File: src/rtl/sync_fifo.sv
// sync_fifo: single-clock FIFO with configurable depth, almost-full/almost-empty
// thresholds, fill count and registered overflow/underflow pulses.
// Optional feature macro: SYNC_FIFO_FWFT_EN
//   undefined -> standard mode, data_out registered on each accepted read
//   defined   -> first-word-fall-through, data_out shows the head word
module sync_fifo #(
  parameter int DATA_WIDTH    = 8,
  parameter int DEPTH         = 16,
  parameter int AFULL_THRESH  = DEPTH - 2,
  parameter int AEMPTY_THRESH = 1
) (
  input  logic                   clk,
  input  logic                   rst,
  input  logic                   wen,
  input  logic [DATA_WIDTH-1:0]  data_in,
  output logic                   full,
  output logic                   almost_full,
  input  logic                   ren,
  output logic [DATA_WIDTH-1:0]  data_out,
  output logic                   empty,
  output logic                   almost_empty,
  output logic [$clog2(DEPTH):0] count,
  output logic                   overflow,
  output logic                   underflow
);

  localparam int AW = $clog2(DEPTH);
  localparam int CW = AW + 1;

  localparam logic [CW-1:0] DEPTH_C  = CW'(DEPTH);
  localparam logic [CW-1:0] AFULL_C  = CW'(AFULL_THRESH);
  localparam logic [CW-1:0] AEMPTY_C = CW'(AEMPTY_THRESH);
  localparam logic [CW-1:0] CNT_ONE  = CW'(1);
  localparam logic [AW-1:0] PTR_ONE  = AW'(1);

  logic [DATA_WIDTH-1:0] mem_r [DEPTH];
  logic [AW-1:0]         wr_ptr_r;
  logic [AW-1:0]         rd_ptr_r;
  logic [CW-1:0]         count_r;
  logic [CW-1:0]         count_nxt_s;
  logic                  full_r;
  logic                  almost_full_r;
  logic                  empty_r;
  logic                  almost_empty_r;
  logic                  overflow_r;
  logic                  underflow_r;
  logic                  wr_acc_s;
  logic                  rd_acc_s;

  // Accept decisions; a read on a full FIFO frees the slot a concurrent write uses.
  always_comb begin
    rd_acc_s = 1'b0;
    wr_acc_s = 1'b0;
    if (rst) begin
      rd_acc_s = 1'b0;
      wr_acc_s = 1'b0;
    end else begin
      rd_acc_s = ren && !empty_r;
      wr_acc_s = wen && (!full_r || ren);
    end
  end

  // Next occupancy: simultaneous accepted read and write leave the count unchanged.
  always_comb begin
    count_nxt_s = count_r;
    case ({wr_acc_s, rd_acc_s})
      2'b10:   count_nxt_s = count_r + CNT_ONE;
      2'b01:   count_nxt_s = count_r - CNT_ONE;
      default: count_nxt_s = count_r;
    endcase
  end

  // Pointers, count, status flags and error pulses; flags are decoded from the
  // next count so they line up with the registered count one edge after a request.
  always_ff @(posedge clk) begin
    if (rst) begin
      wr_ptr_r       <= {AW{1'b0}};
      rd_ptr_r       <= {AW{1'b0}};
      count_r        <= {CW{1'b0}};
      full_r         <= 1'b0;
      almost_full_r  <= 1'b0;
      empty_r        <= 1'b1;
      almost_empty_r <= 1'b1;
      overflow_r     <= 1'b0;
      underflow_r    <= 1'b0;
    end else begin
      if (wr_acc_s) begin
        wr_ptr_r <= wr_ptr_r + PTR_ONE;
      end else begin
        wr_ptr_r <= wr_ptr_r;
      end
      if (rd_acc_s) begin
        rd_ptr_r <= rd_ptr_r + PTR_ONE;
      end else begin
        rd_ptr_r <= rd_ptr_r;
      end
      count_r        <= count_nxt_s;
      full_r         <= (count_nxt_s == DEPTH_C);
      almost_full_r  <= (count_nxt_s >= AFULL_C);
      empty_r        <= (count_nxt_s == {CW{1'b0}});
      almost_empty_r <= (count_nxt_s <= AEMPTY_C);
      // A write into a full FIFO is only rejected when no read frees a slot.
      overflow_r     <= wen && full_r && !ren;
      // A read on an empty FIFO paired with a write is not flagged: the word
      // being written becomes the consumer's next read.
      underflow_r    <= ren && empty_r && !wen;
    end
  end

  // Storage array; contents are intentionally not cleared by reset.
  always_ff @(posedge clk) begin
    if (wr_acc_s) begin
      mem_r[wr_ptr_r] <= data_in;
    end else begin
      mem_r[wr_ptr_r] <= mem_r[wr_ptr_r];
    end
  end

`ifdef SYNC_FIFO_FWFT_EN
  logic [DATA_WIDTH-1:0] head_s;

  // Head word falls through from storage; zero while nothing is stored.
  always_comb begin
    head_s = {DATA_WIDTH{1'b0}};
    if (empty_r) begin
      head_s = {DATA_WIDTH{1'b0}};
    end else begin
      head_s = mem_r[rd_ptr_r];
    end
  end

  assign data_out = head_s;
`else
  logic [DATA_WIDTH-1:0] data_out_r;

  // Read data register: loaded on each accepted read, holds otherwise.
  always_ff @(posedge clk) begin
    if (rst) begin
      data_out_r <= {DATA_WIDTH{1'b0}};
    end else if (rd_acc_s) begin
      data_out_r <= mem_r[rd_ptr_r];
    end else begin
      data_out_r <= data_out_r;
    end
  end

  assign data_out = data_out_r;
`endif

  assign full         = full_r;
  assign almost_full  = almost_full_r;
  assign empty        = empty_r;
  assign almost_empty = almost_empty_r;
  assign count        = count_r;
  assign overflow     = overflow_r;
  assign underflow    = underflow_r;

endmodule
File: config.mk
export PLATFORM = asap7
export DESIGN_NAME = sync_fifo
export DESIGN_NICKNAME = d
export VERILOG_FILES = /design/src/rtl/sync_fifo.sv
export SDC_FILE = /design/constraint.sdc
export NUM_CORES = 1
export LEC_CHECK = 0
export ABC_AREA = 0
export CORE_ASPECT_RATIO = 1.4
export CORE_MARGIN = 0.5
export CORE_UTILIZATION = 52
export CORNER = BC
export CTS_BUF_LIST = BUFx2_ASAP7_75t_R
export CTS_CLUSTER_SIZE = 40
export DETAILED_ROUTE_END_ITERATION = 7
export DONT_BUFFER_PORTS = 1
export GPL_TIMING_DRIVEN = 0
export PLACE_DENSITY = 0.8
export SETUP_SLACK_MARGIN = 20.0
export SLEW_MARGIN = 20
export SYNTH_ARGS = -nofsm -noshare
export SYNTH_HDL_FRONTEND = slang
export SYNTH_SLANG_ARGS = --single-unit
File: constraint.sdc
# times in ps, capacitances in fF
create_clock -name clk -period 340 [get_ports clk]
set_input_delay 17 -clock clk [delete_from_list [all_inputs] [get_ports clk]]
set_output_delay 17 -clock clk [all_outputs]
set_load 1 [all_outputs]
==> results of run 1 <==
==> through the flow <==
stage | std cells | hold slack [ps] | area (sq um)
global route | 1055 | 1.31 | 118
finish | 1055 | 6.07 | 118
CTS | 1052 | 0.487 | 117
global placement | 962 | 18.2 | 111
floorplan | 838 | 17.0 | 107
detailed placement | 962 | 18.2 | 111
==> cell type report <==
type / instances / area (sq um) / area share, %
clock buffer: 17 / 1.24 / 1.05
inverter: 85 / 3.75 / 3.19
multi-input combinational: 537 / 52.1 / 44.3
sequential: 155 / 45.2 / 38.4
buffer: 61 / 6.02 / 5.12
clock inverter: 15 / 1.25 / 1.07
tap: 124 / 3.62 / 3.08
timing repair buffer: 61 / 4.45 / 3.78
==> path summary, 6_finish.rpt <==
| path | startpoint | cells after the start | endpoint |
|---|---|---|---|
| max | empty$_SDFF_PP1_ | 8 | full$_SDFF_PP0_ |
| max reg2reg | empty$_SDFF_PP1_ | 8 | full$_SDFF_PP0_ |
| min | wen | 5 | count[2]$_SDFF_PP0_ |
| min reg2reg | mem_r[3][3]$_DFFE_PP_ | 2 | mem_r[3][3]$_DFFE_PP_ |
==> cells by family after synthesis <==
logic type,share of synthesized area [%]
compound gates,23.1
flops,42.2
buf+inv,9.13
simple gates,24.2
fa+ha+maj,0.191
xor+xnor,1.21
==> layer usage <==
layer / part of all wire, % / global-route usage (%)
M7: 0 / 0
M5: 2.6 / 3.09
M6: 0 / 0
M3: 54 / 26.2
M4: 7.4 / 2.25
M2: 36 / 24.3
==> worst max-delay path: stages (launching register included) <==
cell	delay [ps]
DFFHQNx1	51
AND2x2	26
AND2x2	19
FAx1	30
OR3x1	20
AND2x2	19
AND4x1	22
OA21x2	20
AND4x1	23
==> power by group through the flow <==
| stage | Sequential [mW] | Clock [mW] | Combinational (mW) |
|---|---|---|---|
| finish | 0.826 | 0.368 | 0.289 |
| global route | 0.830 | 0.388 | 0.300 |
| CTS | 0.826 | 0.369 | 0.286 |
| detailed placement | 0.853 | 0 | 0.267 |
| global placement | 0.853 | 0 | 0.264 |
| floorplan | 0.849 | 0 | 0.246 |
==> flip-flops by register name, indices dropped and copies added, names as in the netlist <==
register / flops
rd_ptr_r: 4
data_out: 8
wr_ptr_r: 4
almost_empty: 1
overflow: 1
underflow: 1
count: 5
full: 1
almost_full: 1
empty: 1
mem_r: 128
==> timing repair <==
action / 4_1_cts / 5_1_grt
hold endpoints to repair: 148 / 7
endpoints found under the setup margin: 0 / 0
hold buffers: 58 / 3
==> cell usage in the layout (no fill, tap or decap), types with 5 or more instances in the layout <==
master	instances
XNOR2x2	7
NOR2x1	116
NAND2x1	70
AO21x1	131
AND2x2	25
INVx1	83
OAI21x1	14
DFFHQNx1	155
BUFx2	113
BUFx3	13
BUFx6f	8
OA21x2	19
OA211x2	73
AND4x1	5
INVx2	7
AND3x1	15
OR3x1	36
==> results.txt, run 1 <==
The flow ran to the end, and the final reports show no timing, DRC or antenna violations. The register bit count reported by yosys is 155. The class of the tightest hold or removal check is in -> reg. The max-slew violation total from the final report came out at 0. The critical path data required time came out at between 300 and 400 ps.

In this run the deepest clock path goes through 2 buffers. The sequential element share of the synthesized area is 42.2%. Ranked by total cell area, the synthesized netlist is headed by DFFHQNx1 42%, AO21x1 11%, NOR2x1 9.5%. TritonCTS built the clock tree. Clock-pin slew was measured on the worst setup and hold paths at about 32 ps. The first global-routing pass estimated between 3 and 4 mm of wire. The instance count of the mapped netlist came out at 838. The die is around 18 um tall. The summed negative setup slack over all endpoints is 0 ps. Summed over all cells, the static leakage comes to a little under 80 nW. The highest net fanout along the worst path is 4. The synthesized cell area is 107 sq um. The clock latency at the later pin of the worst-skew pair came out at 63 ps.

The maximum number of pins on one net before global-route repair is 17. In this run, distinct cell masters in the synthesized netlist total 36. The post-place setup slack came out at 102 ps. The number of cell rows is 62.

The clock arrives with about 5.5 ps of skew. The count of endpoints failing setup in the final report came out at 0. The total die area came out at roughly 240 sq um. STA classifies the critical path startpoint as a flop. In the synthesized netlist the dominant register cell turns out to be DFFHQNx1. The combined global-route utilization of all metal layers came out at approximately 12%. The fraction of power spent switching nets came out at roughly 30%. The total area inside the core boundary comes to 202 sq um. The core utilization of the finished layout is 58.3%.

Across all layers, the routed design uses 7515 vias. The number of search-and-repair iterations in the first detailed-routing pass came out at 2. The share of total power in the clock network came out at 24.8%. After synthesis, the mean cell area works out to 0.128 sq um. The total setup buffers inserted after CTS came out at 0.

The shortest clock period the worst path allows after layout is 239 ps. STA puts the critical path data arrival time at 295 ps. In this run the register-to-register setup slack is about 100 ps. The post-synthesis to final-layout area growth came out at 9.86%. Setup repair after global routing left no endpoint under its margin. Max-cap violations in this run came to 0.

The number of antenna cells inserted came out at 0. The cell at the root of the clock tree is BUFx2. The effective utilization at floorplan is 53.1%. The routed wire length came out at 2.21 mm. After global routing the overflow that remains totals 0.

The final hold violation count is 0. The largest vdd supply drop came out at 3880 uV. The routed length on M3 is 1.20 mm. The critical path is of the reg -> reg type. The internal power consumption came out at ~1.0 mW. The nature of the critical path endpoint is a flop. The biggest area contributor in the post-synthesis netlist is DFFHQNx1.

The number of clock buffers added by TritonCTS is 17. The synthesized net count is about 850. The number of global-route vias before repair came out at 6588. The async set-or-reset flop fraction in the synthesized netlist came out at 0%.

The detail-routed net length per standard cell is 2.10 um. The die is 13.1 um wide. The relative contribution of combinational cells to total power is 19.5%.

Across all setup checks in the final design, the least slack found is roughly 100 ps. By instance count, the leading cell after synthesis is DFFHQNx1. The number of top-level pins is 31. The first routing iteration left 138 violations. The HPWL after detailed placement is 1.59 mm. Headroom to the max-slew limit came out at 81.5%. The ratio of routed vias to standard cells is 7.12. The total number of clock tree sinks came out at 155. The antenna violation net count after detailed routing is 0. The routability-driven placement congestion ratio is roughly 0.58. The number of levels in the clock H-tree came out at 4. The power density relative to cell area came out at 12600 nW/um^2.

The part of the total power dissipated in sequential elements came out at 55.7%. Summed over its instances, the top area cell type makes up 42.2% of the synthesized netlist area. Overall power consumption after layout is estimated at 1.48 mW. The portion of the clock cycle consumed by the worst path in the final layout came out at 70.3%. Input and output buffers added on the ports amount to 0. The M4 routed wirelength came out at 164 um.

The number of fillers in the final layout is ~1100. The final layout net count came out at around 930. The reported net switching power came out at 0.440 mW.

The slew at the pin closest to its max-slew limit came out at 59.2 ps. The warning count from the yosys run is 1. Sorting the synthesized cells by how often they occur yields 155 x DFFHQNx1, 131 x AO21x1, 116 x NOR2x1. The post-detailed-route DRC marker count is 0.

The fraction of final layout cells sized beyond drive strength 1 is roughly a third. The detailed router put a total of 789 um of wire on M2. The number of gates resized after CTS was 0. The maximum frequency from static timing analysis is 4180 MHz.
No activity file was read; power rests on OpenSTA's default activity.
==> run 2: changes to the inputs <==
ABC_AREA = 1   (was 0)
PLACE_DENSITY = 0.82   (was 0.8)
clock period = 202 ps   (was 340 ps; I/O delays follow)
==> results.txt, run 2 <==
The flow ran to the end, but the final reports show violations. The final reports fail on setup timing. The startpoint kind of the worst setup timing path is a flop. The standard cell core area came to 202 sq um (unchanged). The effective utilization at floorplan came out at 52.9% (-0.19 points). The max-capacitance violation count came out at 0 (unchanged). The instance count of the mapped netlist came out at 841 (+0.36%). The largest buffer count on any clock path came out at 2 (unchanged). The maximum number of pins on one net before global-route repair is 17 (unchanged). The static leakage is 99.3 nW (+26%). The synthesized cell area is 107 sq um (-0.35%).

The portion of synthesized cell area occupied by the leading cell type is 42.4% (+0.15 points). From synthesis to final layout, the design area changed by 25.3%. The portion of the clock cycle consumed by the worst path in the final layout came to 108% (+37 points). The async set-or-reset flop fraction in the synthesized netlist was 0% (unchanged). The number of top-level pins was 31 (unchanged). The ratio of routed vias to standard cells came out at 6.96 (-2.3%). The critical path is of the reg -> reg type. The shortest clock period the worst path allows after layout came out at 217 ps (-21.8 ps). The family with the most delay on the worst path is simple AND/OR/NAND/NOR gates. After synthesis, the most frequently instantiated cells are 155 x DFFHQNx1, 132 x AO21x1, 115 x INVx1. The sequential element share of the synthesized area is 42.4% (+0.15 points). The die boundary height came out at 17.9 um (-0.17%). The count of buffering cells on the critical path with inverters included is 1 (+1). The die width is 13.1 um (-0.17%). In the layout the commonest cells are 153 x DFFHQNx1, 132 x AO21x1, 111 x INVx1, 82 x OA21x2, 81 x BUFx2. Setup repair after global routing could not meet its margin everywhere.

The M2 wire length is 819 um (+3.8%). The number of fillers in the final layout came out at 879 (-18%). By area the synthesized netlist is led by DFFHQNx1 42%, AO21x1 11%, NOR2x1 8.0%. The number of flip-flops in the largest register is 128 (unchanged). The commonest non-fill, non-tap cell in the layout is DFFHQNx1.

The synthesized net count came out at 854 (+0.35%). The number of DRC markers in iteration 0 is 163 (+18%). TritonCTS built the clock tree.

Ranked by flip-flop count, first place goes to mem_r. The total CTS buffers came out at 17 (unchanged). The antenna violation net count after detailed routing is 0 (unchanged). The headroom to the max-slew limit is 63.0% (-18 points). The total number of clock tree sinks was 155 (unchanged).

The number of cell rows is 62 (unchanged). The critical path data required time is 255 ps (-140 ps). The warning count from the yosys run is 1 (unchanged).

The number of search-and-repair iterations in the first detailed-routing pass is 5 (+3). The worst-case setup margin in the final layout is -15.3 ps (-116 ps). The longest individual stage delay on the worst path is 45 ps (-6 ps). The max-slew violation total from the final report came out at 0 (unchanged).

The tree is rooted in a BUFx2. Among all flip-flop cells after synthesis, the most frequent one is DFFHQNx1. The post-detailed-route DRC marker count came out at 0 (unchanged). STA classifies the critical path endpoint as a flop. The combined global-route utilization of all metal layers came to 12.9% (+1.2 points). The arrival time at the worst endpoint is 271 ps (-24 ps).

The filler-free cell count of the finished design is 1115 (+5.7%). The placed cell area came out at 111 sq um (+0.69%). The largest vdd supply drop was 5590 uV (+44%). The final hold violation count came out at 0 (unchanged). The highest net fanout along the worst path came to 3 (-1).

The M4 routed wirelength came to 194 um (+18%). The fraction of final layout cells sized beyond drive strength 1 came out at 42.4% (+11 points). The slew at the pin closest to its max-slew limit is 118 ps (+59.1 ps). The routed length on M3 came out at 1.38 mm (+15%).

Counting stages on the worst path, the most repeated cell is NOR2x2. The register bit count reported by yosys is 155 (unchanged). The number of global-route vias before repair is 6991 (+6.1%).

The placed instance count came out at 965 (+0.31%). On the critical path, the stage with the largest delay is an instance of DFFHQNx1. The core utilization of the finished layout is 66.3% (+8.0 points). The detail-routed net length per standard cell came out at 2.21 um (+5.4%). The clock transition at the registers of the reported paths came out at 37 ps (+4 ps). The number of levels in the clock H-tree is 4 (unchanged).

The clock latency at the later pin of the worst-skew pair is 65 ps (+2 ps). The HPWL after detailed placement came to 1.59 mm (about the same). The distinct cell type count after synthesis came out at 32 (-11%).

The final layout net count was 991 (+6.4%). The signal on the critical path passes through NOR2x1 > NOR2x2 > NOR2x2 > FAx1 > INVx1 > AND5x2 > NOR2x2 > XOR2x2 > OAI21x1. The worst hold path belongs to the class in -> reg. The global-route wire length before repair came to 3.67 mm (+8.0%). The power density relative to cell area is 18300 nW/um^2 (+45%). The area of all placed cells without fillers was 134 sq um (+14%). The overflow left after global routing was 0 (unchanged). The count of endpoints failing setup in the final report came to 97 (+97).

Of all cell types, the one taking the most synthesized area is DFFHQNx1. The number of antenna cells inserted came out at 0 (unchanged). The maximum clock skew at final layout is 5.94 ps (+0.486 ps). The total die area is 235 sq um (-0.34%).

The number of I/O port buffers came out at 0 (unchanged). The maximum frequency from static timing analysis came out at 4600 MHz (+10%). Among all cell types in the netlist, the one instantiated most often is DFFHQNx1. The routed wire length was 2.47 mm (+11%). The number of vias in the routed layout came to 7757 (+3.2%).

The total power draw was 2.45 mW (+65%). The post-synthesis area per instance came to 0.127 sq um (-0.71%). The routability-driven placement congestion ratio came to 0.566 (-2.9%).
[run 2: cells by family (layout without fill, tap and decap cells)]
| family | after synthesis | count (layout) | synth area share [%] |
|---|---|---|---|
| buffers and inverters | 164 | 314 | 8.61 |
| xor gates and xnor gates | 2 | 2 | 0.301 |
| and+or+nand+nor | 226 | 226 | 20.5 |
| adders and majority gates | 1 | 1 | 0.191 |
| DFF | 155 | 155 | 42.4 |
| AOI/OAI and AO/OA | 293 | 293 | 28.1 |
[run 2: timing repair]
action	in CTS	in global routing
resized for setup	53	115
hold buffers	44	1
pin swaps	14	15
setup buffers	45	12
endpoints found under the hold margin	117	5
setup endpoints to repair	145	148
cloned	12	4
[run 2: worst min-delay path: cells and delay by family]
| family | cells | cell delay (ps) |
|---|---|---|
| compound gates | 1 | 18 |
| buf+inv | 4 | 55 |
[run 2: metrics by stage]
step | setup WS, ps | setup TNS [ps] | hold slack [ps]
after floorplan | -14.7 | -61.5 | 11.1
after global routing | -20.2 | -766 | 1.09
final | -15.3 | -550 | 3.98
after detailed placement | -28.1 | -210 | 12.4
after global placement | -26.4 | -175 | 12.2
after CTS | -13.2 | -245 | 0.178
[run 2: area by class of cell]
| cell class | instances | area [sq um] | area share (%) |
|---|---|---|---|
| inverters | 116 | 5.22 | 3.91 |
| plain buffers | 48 | 5.58 | 4.18 |
| repair buffers | 118 | 11.5 | 8.61 |
| flip-flops and latches | 155 | 45.2 | 33.8 |
| clock inverters | 15 | 3.06 | 2.29 |
| multi-input cells | 522 | 58.2 | 43.5 |
| well taps | 124 | 3.62 | 2.71 |
| clock buffers | 17 | 1.24 | 0.927 |
[run 2: routing by layer]
layer,part of all wire [%],vias up,track usage (%)
M4,7.9,48,2.41
M1,-,3012,-
M2,33,4245,26.8
M7,0,-,0
M5,2.7,0,3.03
M6,0,0,0
M3,56,452,29.4
[run 2: path summary, 6_finish.rpt]
path / from / endpoint / slack (ps) / depth (start not counted)
min reg2reg: mem_r[12][2]$_DFFE_PP_ / mem_r[12][2]$_DFFE_PP_ / 46 / 2
max: full$_SDFF_PP0_ / empty$_SDFF_PP1_ / -15 / 9
max reg2reg: full$_SDFF_PP0_ / empty$_SDFF_PP1_ / -15 / 9
min: data_in[2] / mem_r[13][2]$_DFFE_PP_ / 4 / 5
[run 2: where the power goes]
part	switching, mW	total, mW	internal (mW)
registers	0.0462	1.31	1.26
logic	0.237	0.442	0.206
clock network	0.510	0.697	0.187
total	0.793	2.45	1.65
==> run 3: changes to the inputs <==
ABC_CLOCK_PERIOD_IN_PS = 202   (was unset)
CORE_UTILIZATION = 59   (was 52)
PLACE_DENSITY = 0.9   (was 0.82)
==> results.txt, run 3 (synthesis results as in run 2) <==
The highest net fanout along the worst path came out at 3 (unchanged). The number of top-level pins came out at 31 (unchanged). The count of endpoints failing setup in the final report is 99 (+2.1%).

The total power draw is 2.42 mW (-1.2%). The register containing the most flip-flops in the final layout is mem_r. The shortest clock period the worst path allows after layout is 218 ps (+0.938 ps). The cell at the root of the clock tree is BUFx2. The total die area came out at 209 sq um (-11%). The critical path data required time was 253 ps (-2 ps). The number of vias in the routed layout is 8159 (+5.2%). The combined flip-flop and latch cell area is 45.2 sq um (about the same). The clock latency at the later pin of the worst-skew pair was 64 ps (about the same). The number of global-route vias before repair was 7150 (+2.3%). The routed wire length is 2.64 mm (+7.0%). The global-route wire length before repair came out at 3.73 mm (+1.6%). The die width is 12.4 um (-5.6%). The max-capacitance violation count is 0 (unchanged). The maximum number of pins on one net before global-route repair came out at 17 (unchanged). The largest vdd supply drop was 9990 uV (+79%). The combined global-route utilization of all metal layers is 14.6% (+1.7 points).

The number of flip-flops in the largest register came out at 128 (unchanged). The number of levels in the clock H-tree came out at 4 (unchanged). The antenna violation net count after detailed routing came to 0 (unchanged).

The length in cells of the worst reg-to-reg path came out at 9 (unchanged). The detail-routed net length per standard cell came out at 2.39 um (+8.3%). The headroom to the max-slew limit came to 62.1% (-0.95 points). The worst-case setup margin in the final layout came out at -16.2 ps (-0.938 ps). The total number of clock tree sinks came to 155 (unchanged). The HPWL after detailed placement came to 1.63 mm (+2.3%).

The type of the worst setup path is reg -> reg. The worst hold margin is 0.464 ps (-3.52 ps). The number of DRC markers in iteration 0 was 171 (+4.9%). The fraction of final layout cells sized beyond drive strength 1 is 41.4% (-1.0 points). The routability-driven placement congestion ratio came out at 0.596 (+5.3%). The ratio of routed vias to standard cells was 7.40 (+6.4%).

Leaving out fill and tap cells, the most frequent cell in the layout is DFFHQNx1. The static leakage is 98.8 nW (-0.50%). The number of fillers in the final layout came out at 690 (-22%). In this run the worst hold path is classified as in -> reg.

The post-synthesis to final-layout area growth is 23.4%. The number of cell rows is 58 (-6.5%). The largest buffer count on any clock path came out at 2 (unchanged). The core utilization of the finished layout was 74.5% (+8.1 points). The portion of the clock cycle consumed by the worst path in the final layout came out at 108% (+0.46 points). The overflow left after global routing came to 0 (unchanged). The final hold violation count came out at 0 (unchanged).

The max-slew violation total from the final report is 0 (unchanged). The standard cell core area was 177 sq um (-12%). The area of combinational cells with multiple inputs came out at 57.7 sq um (-0.90%).

The power density relative to cell area is 18400 nW/um^2 (+0.40%). TritonCTS built the clock tree. The number of I/O port buffers is 0 (unchanged). The arrival time at the worst endpoint is 269 ps (about the same). The number of search-and-repair iterations in the first detailed-routing pass was 4 (-1). The number of antenna cells inserted is 0 (unchanged). The total CTS buffers came out at 17 (unchanged). Leaving out fill and tap cells, the most frequent cells in the layout are 152 x DFFHQNx1, 132 x AO21x1, 110 x INVx1, 82 x OA21x2, 78 x BUFx2.

The checks that failed: setup timing. The run finished, with violations left. STA classifies the critical path startpoint as a flop. Setup repair after global routing could not meet its margin everywhere.

The final layout net count is 986 (-0.50%). The number of cells traversed by the worst hold path is 5 (unchanged). The clock transition at the registers of the reported paths is 36 ps (about the same). The effective utilization at floorplan came out at 60.3% (+7.4 points). STA classifies the critical path endpoint as a flop. The post-detailed-route DRC marker count is 0 (unchanged). The maximum clock skew at final layout came to 6.91 ps (+0.970 ps). The maximum frequency from static timing analysis is 4580 MHz (-0.43%). The die boundary height is 16.9 um (-5.8%).

The slew at the pin closest to its max-slew limit is 121 ps (+3.05 ps).
run 3: cell count changes in the layout (fill, tap and decap cells not counted), moves of 3 or more:
cell,delta
BUFx3,-3
NAND2x1,+7
INVx3,+3
BUFx6f,+5
NAND2x2,-7
BUFx2,-3
BUFx4f,-4
CKINVDCx5p33,-3
run 3: stage by stage:
stage | std cells | instance area (sq um) | setup TNS [ps] | setup WS [ps]
detailed placement | 957 | 111 | -217 | -28.6
finish | 1102 | 132 | -623 | -16.2
floorplan | 841 | 108 | -61.5 | -14.7
global route | 1102 | 132 | -1076 | -23.5
CTS | 1083 | 125 | -65.9 | -14.1
global placement | 957 | 111 | -178 | -26.7
run 3: final cells by class:
class / instances / area share [%]
plain buffers: 48 / 4.16
clock inverters: 15 / 1.42
inverters: 116 / 4.03
repair buffers: 113 / 8.66
multi-input cells: 522 / 43.8
well taps: 116 / 2.57
clock buffers: 17 / 0.942
flip-flops and latches: 155 / 34.4
run 3: worst max-delay path, stage by stage, from the launching register on:
cell and delay, ps:
DFFHQNx1 45, NOR2x1 18, NOR2x2 15, NOR2x2 12, FAx1 21, INVx1 19
AND5x2 32, NOR2x2 10, XOR2x2 23, OAI21x1 9
run 3: metal layers:
layer,share of wire (%),vias to the layer above,wire (um),global-route usage [%]
M1,-,3002,-,-
M4,9.9,102,261,2.40
M7,0,-,0,0
M2,29,4438,757,28.7
M3,57,617,1510,35.7
M5,4.3,0,114,2.86
M6,0,0,0,0
run 3: path summary, 6_finish.rpt:
check,from,slack [ps],to
setup reg to reg,full$_SDFF_PP0_,-16,almost_empty$_SDFF_PP1_
hold / removal,rst,0.5,count[2]$_SDFF_PP0_
setup / recovery,full$_SDFF_PP0_,-16,almost_empty$_SDFF_PP1_
hold reg to reg,mem_r[10][1]$_DFFE_PP_,46,mem_r[10][1]$_DFFE_PP_
run 3: where the power goes:
part	switching, mW	internal, mW
sequential	0.0468	1.26
clock	0.492	0.176
combinational	0.240	0.202
run 3: what timing repair did:
action / in CTS / in global routing
endpoints found under the setup margin: 141 / 148
pin swaps: 26 / 35
hold endpoints to repair: 117 / 2
hold buffers: 40 / 2
setup buffers: 40 / 13
gates cloned: 14 / 4
gates resized for setup: 77 / 95
